$ cat src/rtl/rb_pkg.sv
// Shared definitions for the row-buffer window sequencer: FSM encoding,
// default image geometry and the external-memory/BRAM read latency.
package rb_pkg;

  typedef enum logic [1:0] {
    ST_IDLE  = 2'd0,
    ST_RUN   = 2'd1,
    ST_DRAIN = 2'd2,
    ST_DONE  = 2'd3
  } rb_state_e;

  localparam int RB_IMG_W  = 256;
  localparam int RB_IMG_H  = 256;
  localparam int RB_K      = 3;
  localparam int RB_RD_LAT = 1;

endpackage

$ cat src/rtl/rb_row_rotator.sv
// Mod-K rotating write-row pointer with one-hot buffer select and the
// physical index of the oldest row (the one overwritten next).
module rb_row_rotator #(
  parameter int K      = 3,
  parameter int ROW_SW = (K > 1) ? $clog2(K) : 1
) (
  input  logic              clk,
  input  logic              rst,
  input  logic              i_clear,
  input  logic              i_advance,
  output logic [K-1:0]      o_onehot,
  output logic [ROW_SW-1:0] o_oldest
);

  localparam logic [ROW_SW-1:0] ROW_LAST = ROW_SW'(K - 1);

  logic [ROW_SW-1:0] r_wr_row;

  // NOTE: synchronous reset and non-blocking assignments for all state.
  always_ff @(posedge clk) begin
    if (rst || i_clear) begin
      r_wr_row <= '0;
    end else if (i_advance) begin
      r_wr_row <= (r_wr_row == ROW_LAST) ? '0 : r_wr_row + ROW_SW'(1);
    end
  end

  // Wrap by compare rather than modulo; K need not be a power of two.
  always_comb begin
    o_oldest = (r_wr_row == ROW_LAST) ? '0 : r_wr_row + ROW_SW'(1);
    o_onehot = '0;
    for (int i = 0; i < K; i++) begin
      o_onehot[i] = (r_wr_row == ROW_SW'(i));
    end
  end

endmodule

$ cat src/rtl/rb_window_sequencer.sv
// Raster-scans the image from external memory, writes each row into one of K
// circular BRAM row buffers and reads the other K-1 to form window columns.
module rb_window_sequencer
  import rb_pkg::*;
#(
  parameter int IMG_W  = RB_IMG_W,
  parameter int IMG_H  = RB_IMG_H,
  parameter int K      = RB_K,
  parameter int COL_W  = $clog2(IMG_W),
  parameter int EXT_AW = $clog2(IMG_W * IMG_H),
  parameter int ROW_SW = (K > 1) ? $clog2(K) : 1
) (
  input  logic              clk,
  input  logic              rst,
  input  logic              start,
  input  logic              stall,
  output logic              busy,
  output logic              done,
  output logic              ext_rd_en,
  output logic [EXT_AW-1:0] ext_rd_addr,
  output logic [K-1:0]      bram_we,
  output logic [COL_W-1:0]  bram_wr_addr,
  output logic              bram_rd_en,
  output logic [COL_W-1:0]  bram_rd_addr,
  output logic [ROW_SW-1:0] row_oldest,
  output logic              col_valid,
  output logic              col_first,
  output logic              col_last
);

  localparam int ROW_W = (IMG_H > 1) ? $clog2(IMG_H) : 1;
  localparam int S2_N  = RB_RD_LAT;
  localparam logic [COL_W-1:0] COL_MAX = COL_W'(IMG_W - 1);
  localparam logic [ROW_W-1:0] ROW_MAX = ROW_W'(IMG_H - 1);
  localparam logic [ROW_W-1:0] ROW_WIN = ROW_W'(K - 1);

  rb_state_e r_state, w_state_nxt;

  logic [COL_W-1:0]  r_col;
  logic [ROW_W-1:0]  r_row;
  logic [EXT_AW-1:0] r_addr;

  logic              w_issue, w_accept, w_last_pix, w_drained;
  logic [K-1:0]      w_onehot;
  logic [ROW_SW-1:0] w_oldest;

  logic              r_s1_valid, r_s1_win;
  logic [COL_W-1:0]  r_s1_col;
  logic [K-1:0]      r_s1_we;
  logic [ROW_SW-1:0] r_s1_oldest;

  logic              r_s2_valid  [S2_N];
  logic              r_s2_first  [S2_N];
  logic              r_s2_last   [S2_N];
  logic [ROW_SW-1:0] r_s2_oldest [S2_N];

  assign w_issue    = (r_state == ST_RUN) && !stall;
  assign w_accept   = (r_state == ST_IDLE) && start && !stall;
  assign w_last_pix = (r_col == COL_MAX) && (r_row == ROW_MAX);

  // Exit DRAIN when S1 is empty; the last column leaves S2 on this same edge.
  always_comb begin
    w_drained = !r_s1_valid;
    for (int i = 0; i < S2_N - 1; i++) begin
      if (r_s2_valid[i]) w_drained = 1'b0;
    end
  end

  always_ff @(posedge clk) begin
    if (rst) r_state <= ST_IDLE;
    else     r_state <= w_state_nxt;
  end

  always_comb begin
    w_state_nxt = r_state;
    if (!stall) begin
      unique case (r_state)
        ST_IDLE:  if (start)      w_state_nxt = ST_RUN;
        ST_RUN:   if (w_last_pix) w_state_nxt = ST_DRAIN;
        ST_DRAIN: if (w_drained)  w_state_nxt = ST_DONE;
        ST_DONE:                  w_state_nxt = ST_IDLE;
        default:                  w_state_nxt = ST_IDLE;
      endcase
    end
  end

  always_ff @(posedge clk) begin
    if (rst || w_accept) begin
      r_col  <= '0;
      r_row  <= '0;
      r_addr <= '0;
    end else if (w_issue) begin
      r_addr <= r_addr + EXT_AW'(1);
      if (r_col == COL_MAX) begin
        r_col <= '0;
        r_row <= (r_row == ROW_MAX) ? '0 : r_row + ROW_W'(1);
      end else begin
        r_col <= r_col + COL_W'(1);
      end
    end
  end

  rb_row_rotator #(
    .K      (K),
    .ROW_SW (ROW_SW)
  ) u_rotator (
    .clk       (clk),
    .rst       (rst),
    .i_clear   (w_accept),
    .i_advance (w_issue && (r_col == COL_MAX)),
    .o_onehot  (w_onehot),
    .o_oldest  (w_oldest)
  );

  // S1 aligns with external read data; S2 with BRAM read data.
  always_ff @(posedge clk) begin
    if (rst) begin
      r_s1_valid  <= 1'b0;
      r_s1_win    <= 1'b0;
      r_s1_col    <= '0;
      r_s1_we     <= '0;
      r_s1_oldest <= '0;
      for (int i = 0; i < S2_N; i++) begin
        r_s2_valid[i]  <= 1'b0;
        r_s2_first[i]  <= 1'b0;
        r_s2_last[i]   <= 1'b0;
        r_s2_oldest[i] <= '0;
      end
    end else if (!stall) begin
      r_s1_valid     <= w_issue;
      r_s1_win       <= (r_row >= ROW_WIN);
      r_s1_col       <= r_col;
      r_s1_we        <= w_onehot;
      r_s1_oldest    <= w_oldest;
      r_s2_valid[0]  <= r_s1_valid && r_s1_win;
      r_s2_first[0]  <= (r_s1_col == '0);
      r_s2_last[0]   <= (r_s1_col == COL_MAX);
      r_s2_oldest[0] <= r_s1_oldest;
      for (int i = 1; i < S2_N; i++) begin
        r_s2_valid[i]  <= r_s2_valid[i-1];
        r_s2_first[i]  <= r_s2_first[i-1];
        r_s2_last[i]   <= r_s2_last[i-1];
        r_s2_oldest[i] <= r_s2_oldest[i-1];
      end
    end
  end

  // Strobes drop during stall; addresses stay visible so nothing is lost.
  assign busy         = (r_state != ST_IDLE);
  assign done         = (r_state == ST_DONE) && !stall;
  assign ext_rd_en    = w_issue;
  assign ext_rd_addr  = (r_state == ST_RUN) ? r_addr : '0;
  assign bram_we      = (r_s1_valid && !stall) ? r_s1_we : '0;
  assign bram_wr_addr = r_s1_valid ? r_s1_col : '0;
  assign bram_rd_en   = r_s1_valid && r_s1_win && !stall;
  assign bram_rd_addr = (r_s1_valid && r_s1_win) ? r_s1_col : '0;
  assign col_valid    = r_s2_valid[S2_N-1] && !stall;
  assign col_first    = col_valid && r_s2_first[S2_N-1];
  assign col_last     = col_valid && r_s2_last[S2_N-1];
  assign row_oldest   = r_s2_valid[S2_N-1] ? r_s2_oldest[S2_N-1] : '0;

endmodule

$ cat config.mk
export PLATFORM = asap7
export DESIGN_NAME = rb_window_sequencer
export DESIGN_NICKNAME = d
export VERILOG_FILES = /design/src/rtl/rb_pkg.sv /design/src/rtl/rb_row_rotator.sv /design/src/rtl/rb_window_sequencer.sv
export SDC_FILE = /design/constraint.sdc
export NUM_CORES = 1
export LEC_CHECK = 0
export ABC_AREA = 1
export BUFFER_PORTS_ARGS = -buffer_cell BUFx3_ASAP7_75t_R
export CAP_MARGIN = 5
export CORE_ASPECT_RATIO = 1.1
export CORE_MARGIN = 2.5
export CORE_UTILIZATION = 25
export CORNER = TC
export CTS_BUF_LIST = BUFx4_ASAP7_75t_R
export DETAILED_ROUTE_END_ITERATION = 8
export PLACE_DENSITY = 0.45
export SLEW_MARGIN = 30
export SYNTH_ARGS = -nofsm -noshare
export SYNTH_HDL_FRONTEND = slang
export SYNTH_HIERARCHICAL = 1
export SYNTH_MINIMUM_KEEP_SIZE = 0
export SYNTH_SLANG_ARGS = --single-unit
$ cat constraint.sdc
# times in ps, capacitances in fF
create_clock -name clk -period 292 [get_ports clk]
set_clock_uncertainty 20 [all_clocks]
set_input_delay 14.6 -clock clk [delete_from_list [all_inputs] [get_ports clk]]
set_output_delay 14.6 -clock clk [all_outputs]
set_load 1 [all_outputs]
Yosys cells after proc, flatten, opt, wreduce, memory -nomap -nowiden
Memory sizes are Yosys's and may differ from the RTL's.
Index checks and enable logic that the tools add are counted.
{ "op_classes": {"addsub": 4, "div_mod_pow": 0, "eq_ne": 11, "mul": 0, "bitwise_logic": 1, "n_mux": 25, "shifts": 0, "order_cmp": 1, "reduce_logical": 24} }
{ "op_table": {"columns": ["cell", "n"], "rows": [
  ["$mux 8", 4],
  ["$eq 8x8->1 const B", 3],
  ["$add 16x1->16 const B", 1],
  ["$add 8x1->8 const B", 2],
  ["$mux 16", 1],
  ["$logic_and 1x1->1", 12],
  ["$mux 1", 12],
  ["$mux 2", 6],
  ["$ge 8x2->1 const B", 1],
  ["$logic_not 8->1", 1],
  ["$pmux 2 s4", 1],
  ["$eq 2x2->1 const B", 3],
  ["$ne 2x2->1 const B", 3],
  ["$eq 2x1->1 const B", 2],
  ["$logic_not 2->1", 2],
  ["$reduce_and 4->1", 1],
  ["$mux 3", 1],
  ["$reduce_or 1->1", 3],
  ["$add 2x1->2 const B", 1],
  ["$reduce_and 2->1", 1],
  ["$reduce_bool 2->1", 1],
  ["$reduce_or 2->1", 1],
  ["$logic_not 1->1", 1],
  ["$logic_or 1x1->1", 1],
  ["$not 1->1", 1]
]} }
{ "word_totals": {"ram_bits": 5, "memories": 4, "elab_cells": 80, "rom_bits": 0, "regBits": 51, "latchBits": 0} }
{ "mem_list": {"columns": ["memory", "depth", "width", "rd", "rd_clocked_by_memory_dff", "write_ports", "line", "text"], "rows": [
  ["r_s2_oldest", 1, 2, 1, 0, 1, "rb_window_sequencer.sv:55", "logic [ROW_SW-1:0] r_s2_oldest [S2_N];"],
  ["r_s2_first", 1, 1, 1, 0, 1, "rb_window_sequencer.sv:53", "logic r_s2_first [S2_N];"],
  ["r_s2_last", 1, 1, 1, 0, 1, "rb_window_sequencer.sv:54", "logic r_s2_last [S2_N];"],
  ["r_s2_valid", 1, 1, 1, 0, 1, "rb_window_sequencer.sv:52", "logic r_s2_valid [S2_N];"]
]} }

Longest topological paths before layout
Gate-level depths: netlist of the first run.
{ "logic_depth": {"word_depth": 5, "depth_mapped": 10} }

Cells and area by module
The synthesis of the first run kept the hierarchy.
{ "by_module_without_submodules": {"columns": ["mod", "area_each_um2", "instances", "cells_per_inst"], "rows": [
  ["rb_window_sequencer", 43.230, 1, 350],
  ["rb_row_rotator", 2.362, 1, 19]
]} }

Worst setup path before layout of the first run
No wires, ideal clock.
{ "synth_timing": {"path_kind": "register -> register", "startpoint": "reg r_state[0]", "endpoint": "reg u_rotator.r_wr_row[1]", "arrival_ps": 272.0, "slack_ps": -18.3, "path_buffers": 0, "setup_ps": 18.4, "stages_incl_launch_ff": 10, "cell_sequence": "DFFHQNx1 NOR2x2 NAND2x2 INVx4 NAND3x2 NOR2x2 AND2x2 INVx2 AOI21x1 NOR2x2"} }
{ "synth_between": {"elab_chain_cells": 4, "word_cells_on_any_way": 7, "classes_between": "eq/ne (1); reduce/logical (6)"} }
{ "synth_lines": {"columns": ["item", "line", "text"], "rows": [
  ["start, declared", "rb_window_sequencer.sv:37", "rb_state_e r_state, w_state_nxt;"],
  ["start signal, assigned", "rb_window_sequencer.sv:71", "else r_state <= w_state_nxt;"],
  ["$logic_not 2->1", "rb_window_sequencer.sv:58", "assign w_accept = (r_state == ST_IDLE) && start && !stall;"],
  ["$logic_and 1x1->1 (2 in a row)", "rb_window_sequencer.sv:58", null],
  ["$logic_or 1x1->1", "rb_row_rotator.sv:21", "if (rst || i_clear) begin"],
  ["end signal, assigned", "rb_row_rotator.sv:24", "r_wr_row <= (r_wr_row == ROW_LAST) ? '0 : r_wr_row + ROW_SW'(1);"],
  ["end, declared", "rb_row_rotator.sv:17", "logic [ROW_SW-1:0] r_wr_row;"]
]} }
Several ways; a longest one is shown, not always the timed one.
A chain may end at the register's enable or synchronous reset.

Worst setup path after layout of the first run
{ "layout_timing": {"startpoint": "reg r_state[1]", "endpoint": "out ext_rd_addr[12]"} }
{ "layout_between": {"elab_chain_cells": 2} }
{ "layout_lines": {"columns": ["item", "line", "text"], "rows": [
  ["$eq 2x1->1", "rb_window_sequencer.sv:152", "assign ext_rd_addr = (r_state == ST_RUN) ? r_addr : '0;"],
  ["$mux 16", "rb_window_sequencer.sv:152", null],
  ["end, declared", "rb_window_sequencer.sv:20", "output logic [EXT_AW-1:0] ext_rd_addr,"]
]} }
No other way between the ends.

==> key figures, run 1 <==
Worst setup path
  • Largest stage delay, worst path: 59 ps
  • CP max FO: 8
  • Register-to-Register Setup Slack: 13 ps
  • Worst setup SP type: flip-flop
  • CP cell instances: BUFx3 > NAND2x2 > BUFx6f > NOR2x1 > BUFx3
  • Crit path buffers/inverters: 3
  • Reg-to-Reg End: r_row[1]
  • Critical Path Slowest Stage Cell: DFFHQNx1
  • Reg2reg start: r_col[4]
  • Endpoint type of the worst setup path: output pin
  • R2R cell count: 7
  • WP data required: 257 ps
  • Crit path max-delay family: buffers and inverters
  • Crit path arrival time: 245 ps
  • Worst Setup EP: ext_rd_addr[12]
  • Critical path depth: 5
  • Kind of critical path: reg2out
  • Most frequent CP cell: BUFx3
  • CP Launch Point: r_state[1]

STA
  • Final Max Slew Viols: 0
  • Final setup margin: 12.0 ps
  • Endpoints failing setup: 0
  • RSZ-0062 raised after global routing: false
  • Final Hold Viols: 0
  • Final worst path period need: 280 ps
  • Setup TNS Final: 0 ps
  • Worst slew pin tran: 95.2 ps
  • Max_slew headroom: 70.3%
  • FMAX: 3.57 GHz
  • Tcrit/Tclk final: 95.9%

CTS
  • Clk slew on worst S/H paths: 33 ps
  • Worst-Skew Late Latency: 63 ps
  • Clk root buf: BUFx4
  • H-tree levels: 2
  • Number of buffers created by CTS: 5
  • # clock sinks: 56
  • CTS Buffer Depth: 2
  • CTS tree: built

Power and ir drop
  • Switching Share: 28.3%
  • Seq pwr share: 58.6%
  • Logic pwr share: 11.6%
  • Pwr dens: 7140 nW/um^2
  • Internal: 0.283 mW
  • Pleak: 51.8 nW
  • Clock power frac: 29.8%
  • Net load switching power: 0.112 mW
  • IR drop worst, VDD: 2.20 mV

Route
  • Iteration-0 DRC Markers: 35
  • Detailed-route DRC error count: 0
  • Vias/cell: 5.62
  • Routed via count: 3,058
  • WL/cell: 1.73 um
  • ANT nets after route: 0
  • Drt first pass iters: 3
  • Final WL: 943 um

Placed design
  • HPWL Detailed: 752 um
  • DP Worst Slack: 16.1 ps
  • Gpl congestion: 0.506
  • Port Buf Inserts: 47

Synthesis
  • Yosys warns: 33
  • Post-synth cell types: 31
  • Most frequent cells after synthesis: 60 x NOR2x1, 56 x DFFHQNx1, 52 x INVx1
  • Yosys top cell area share: 35.8%
  • Top-count cell post-synth: NOR2x1
  • Post-synth top area cell: DFFHQNx1
  • Synth area leaders: DFFHQNx1 36%, NOR2x1 12%, NAND2x1 5.4%, INVx1 5.0%, AOI21x1 4.9%
  • Mapped Nets: 373
  • Async S/R FF share, synth: 0%
  • Synth Cell Area: 45.6 sq um
  • Seq/Total Area, Yosys: 35.8%
  • Mapped Cells: 369
  • Mapped Avg Cell Area: 0.124 sq um
  • Yosys reg bits: 56
  • Dominant synthesized flop cell: DFFHQNx1

Flow run
  • Max Cap Violations: 0

Final layout
  • FF+latch area: 16.3 sq um
  • Area Growth Syn to Fin: 21.2%
  • FILL cells: 844
  • Share of cells above drive strength 1: 33.5%
  • Area of the multi-input gates: 25.5 sq um
  • N_diodes: 0
  • NumNets Final: 445

Global route
  • Vias in the first global route: 2,956
  • Global route overflow: 0
  • First-pass GRT wire length: 1500 um
  • Largest net degree at the start of global routing: 19
  • GRT Overall Usage: 3.41%

Floorplanning
  • FP Rows: 51
  • Core Area: 176 sq um
  • Die H: 19.2 um
  • Starting Density: 25.9%
  • Die Wd: 17.9 um
  • Num ports: 48
  • Die area: 343 sq um

Hold path
  • Hold WC Path Type: in2reg

Outcome
  • Outcome: finished clean
[flip-flops by register name (all words and copies together) (netlist names)]
register,count
r_s1_we,3
r_s2_valid,1
r_addr,16
r_state,2
r_s2_oldest,2
r_s1_col,8
r_s2_last,1
r_s2_first,1
r_s1_win,1
r_row,8
r_s1_valid,1
u_rotator/r_wr_row,2
r_s1_oldest,2
r_col,8
[worst reg2reg max path, stage by stage, from the launching register on]
cell	delay, ps
DFFHQNx1	61
NOR2x1	23
NAND2x1	21
NOR2x1	21
NAND2x1	34
INVx1	38
AO21x1	33
AOI21x1	12
[routing by layer]
metal,part of all wire (%),track usage (%),routed length [um],vias up
M6,0,0,0,0
M2,49,8.18,461,1618
M5,2.4,0.973,23,0
M7,0,0,0,-
M1,-,-,-,1318
M4,7.3,1.55,69,18
M3,41,5.96,389,104
[how the worst min path moves through the flow]
stage / slack [ps] / from / to / cells after the start
after global placement: 14 / rst / r_state[1] / 2
after CTS: 0.5 / stall / r_addr[2] / 5
after detailed placement: 14 / rst / r_state[1] / 2
final: 0.7 / stall / r_addr[2] / 5
after global routing: 1 / stall / r_addr[2] / 5
after floorplan: -11 / rst / r_state[1] / 1
[layout by cell type (no fill, tap or decap), types with 12 or more instances in the layout]
cell type	synthesis	routed
DFFHQNx1	56	55
AND2x2	20	19
AO22x1	13	13
AO21x1	16	16
NOR2x1	60	60
AND3x1	15	15
INVx1	52	51
NOR2x2	12	12
AOI21x1	19	19
NAND2x1	28	27
BUFx3	3	67
[cell families after synthesis]
logic type / Yosys count / synth area share, %
AND/OR/NAND/NOR: 165 / 36.3
buffers and inverters: 72 / 8.54
AO/OA/AOI/OAI: 71 / 17.6
flip-flops: 56 / 35.8
XOR/XNOR: 5 / 1.76
[per-stage QoR]
step	area (sq um)	total power [mW]	utilization (%)	instances	hold WS [ps]
6_report	55.3	0.394	31.4	544	0.720
5_1_grt	55.3	0.408	31.4	544	1.17
3_3_place_gp	53.3	0.282	30.2	523	14.0
4_1_cts	55.0	0.399	31.2	543	0.484
2_1_floorplan	45.7	0.273	-	369	-10.7
3_5_place_dp	53.3	0.282	30.2	523	13.8
[cell type report]
type                    count  area share [%]
well taps                 102            5.38
repair buffers             79            12.5
clock buffers               5           0.923
flip-flops and latches     56            29.6
multi-input cells         241            46.1
clock inverters             3           0.501
inverters                  58            4.96
[power groups by stage]
stage	sequential, mW	clock, mW	combinational [mW]
2_1_floorplan	0.241	0	0.0317
3_3_place_gp	0.242	0	0.0403
3_5_place_dp	0.242	0	0.0403
4_1_cts	0.231	0.123	0.0451
5_1_grt	0.231	0.128	0.0484
6_report	0.231	0.118	0.0457
[timing repair]
item / CTS / global route
hold buffers: 9 / 0
resized for setup: 3 / 4
setup buffers: 3 / 1
endpoints found under the setup margin: 18 / 11
pin swaps: 1 / 2
endpoints found under the hold margin: 28 / 0
(Power assumes the default switching activity.)
==> run 2: changes to the inputs <==
HOLD_SLACK_MARGIN = 12.0   (was not set)
==> key figures, run 2 (synthesis results as in run 1) <==
Outcome
  • Outcome: finished clean

Hold path
  • WHS Endpoint: r_addr[14]
  • Hold Crit Depth: 7 (+2)
  • Hold WC Path Type: in2reg
  • Min-delay src: stall

Worst setup path
  • Endpoint type of the worst setup path: output pin
  • R2R cell count: 7 (unchanged)
  • CP max FO: 8 (unchanged)
  • WP data required: 257 ps (about the same)
  • Reg2reg start: r_col[4]
  • Kind of critical path: reg2out
  • Register-to-Register Setup Slack: 13 ps (about the same)
  • Reg-to-Reg End: r_row[1]
  • Crit path arrival time: 245 ps (about the same)
  • Worst setup SP type: flip-flop

Route
  • Routed via count: 3,093 (+1.1%)
  • WL M3: 392 um (+0.77%)
  • Vias/cell: 5.66 (+0.77%)
  • M2 WL: 462 um (+0.22%)
  • Final WL: 946 um (+0.32%)
  • Iteration-0 DRC Markers: 39 (+11%)
  • WL/cell: 1.73 um (about the same)
  • ANT nets after route: 0 (unchanged)
  • Drt first pass iters: 2 (-1)
  • Detailed-route DRC error count: 0 (unchanged)
  • WL M4: 68 um (-1.4%)

Floorplanning
  • Num ports: 48 (unchanged)
  • Starting Density: 25.9% (unchanged)
  • Die area: 343 sq um (unchanged)
  • Core Area: 176 sq um (unchanged)
  • Die Wd: 17.9 um (unchanged)
  • Die H: 19.2 um (unchanged)
  • FP Rows: 51 (unchanged)

Power and ir drop
  • Pwr dens: 7130 nW/um^2 (-0.15%)
  • Switching Share: 28.3% (about the same)
  • Net load switching power: 0.112 mW (+0.11%)
  • Pleak: 51.9 nW (+0.30%)
  • IR drop worst, VDD: 2.20 mV (about the same)
  • Seq pwr share: 58.5% (about the same)
  • Internal: 0.283 mW (+0.12%)
  • Clock power frac: 29.8% (about the same)
  • Logic pwr share: 11.7% (about the same)
  • Pwr Total: 0.395 mW (+0.12%)

Final layout
  • Util after Layout: 31.4% (+0.083 points)
  • FILL cells: 844 (unchanged)
  • Area Growth Syn to Fin: 21.5%
  • Max reg flops: 16 (unchanged)
  • Share of cells above drive strength 1: 33.8% (+0.30 points)
  • Area of the multi-input gates: 25.5 sq um (unchanged)
  • FF+latch area: 16.3 sq um (unchanged)
  • Commonest cells after routing, fill and taps aside: 67 x BUFx3, 60 x NOR2x1, 55 x DFFHQNx1
  • NumNets Final: 447 (+0.45%)
  • Most common cell after layout, fill and taps aside: BUFx3
  • Largest register by flop count: r_addr
  • N_diodes: 0 (unchanged)

CTS
  • CTS tree: built
  • Worst-Skew Late Latency: 63 ps (about the same)
  • # clock sinks: 56 (unchanged)
  • Number of buffers created by CTS: 5 (unchanged)
  • CTS Buffer Depth: 2 (unchanged)
  • Clk root buf: BUFx4
  • Clk slew on worst S/H paths: 33 ps (about the same)
  • H-tree levels: 2 (unchanged)

Flow run
  • Max Cap Violations: 0 (unchanged)

Global route
  • First-pass GRT wire length: 1510 um (+0.33%)
  • GRT Overall Usage: 3.42% (+0.0099 points)
  • Global route overflow: 0 (unchanged)
  • Vias in the first global route: 2,966 (+0.34%)
  • Largest net degree at the start of global routing: 19 (unchanged)

STA
  • Worst slew pin tran: 95.2 ps (-0.00363 ps)
  • Final worst path period need: 280 ps (+0.0444 ps)
  • Max_slew headroom: 70.3% (about the same)
  • Tcrit/Tclk final: 95.9% (about the same)
  • FMAX: 3.57 GHz (about the same)
  • Endpoints failing setup: 0 (unchanged)
  • RSZ-0062 raised after global routing: false
  • Final Max Slew Viols: 0 (unchanged)
  • Final Hold Viols: 0 (unchanged)

Placed design
  • Gpl congestion: 0.506 (unchanged)
  • Port Buf Inserts: 47 (unchanged)
  • HPWL Detailed: 752 um (unchanged)
-- run 2: cell types whose count changed in the layout (fill, tap and decap cells not counted) --
| cell | before | now |
|---|---|---|
| BUFx2 | 9 | 11 |
-- run 2: per-stage QoR --
stage	setup slack, ps	instances	hold WS (ps)	cell area, sq um	setup TNS, ps
final	12.0	546	21.0	55.4	0
after global routing	0.446	546	20.6	55.4	0
after CTS	1.88	545	17.4	55.2	0
after detailed placement	16.1	523	13.8	53.3	0
after global placement	17.8	523	14.0	53.3	0
after floorplan	-13.3	369	-10.7	45.7	-26.1
-- run 2: repair_timing --
action                                 CTS  global route
cloned                                   0             0
hold buffers                            11             0
resized for setup                        3             4
pin swaps                                1             2
endpoints found under the hold margin   47             0
setup buffers                            3             1
setup endpoints to repair               18            11
-- run 2: worst max path at each step --
stage | from | end | slack (ps) | cells past startpoint
2_1_floorplan | r_state[0] | u_rotator/r_wr_row[1] | -13 | 9
3_3_place_gp | r_col[4] | r_row[2] | 18 | 7
3_5_place_dp | r_col[4] | r_row[6] | 16 | 7
4_1_cts | r_state[0] | ext_rd_addr[12] | 2 | 6
5_1_grt | r_state[0] | ext_rd_addr[11] | 0.4 | 6
6_report | r_state[1] | ext_rd_addr[12] | 12 | 5
-- run 2: metal layers --
layer	global-route usage [%]	vias up	share of wire (%)
M1	-	1322	-
M2	8.21	1649	49
M3	5.97	104	41
M4	1.55	18	7.2
M5	0.973	0	2.4
M6	0	0	0
M7	0	-	0
-- run 2: cell type report --
class,instances,area share (%)
timing repair buffer,81,12.8
sequential,56,29.5
tap,102,5.37
clock inverter,3,0.500
clock buffer,5,0.921
inverter,58,4.95
multi-input combinational,241,46.0
-- run 2: power groups by stage --
stage	Sequential [mW]	Clock, mW	Combinational (mW)
after CTS	0.231	0.123	0.0455
after detailed placement	0.242	0	0.0403
final	0.231	0.118	0.0462
after global placement	0.242	0	0.0403
after floorplan	0.241	0	0.0317
after global routing	0.231	0.128	0.0489
-- run 2: critical path, stage by stage (launching register included) --
cell and delay [ps]:
DFFHQNx1 59, BUFx3 32, NAND2x2 26, BUFx6f 27, NOR2x1 12, BUFx3 22
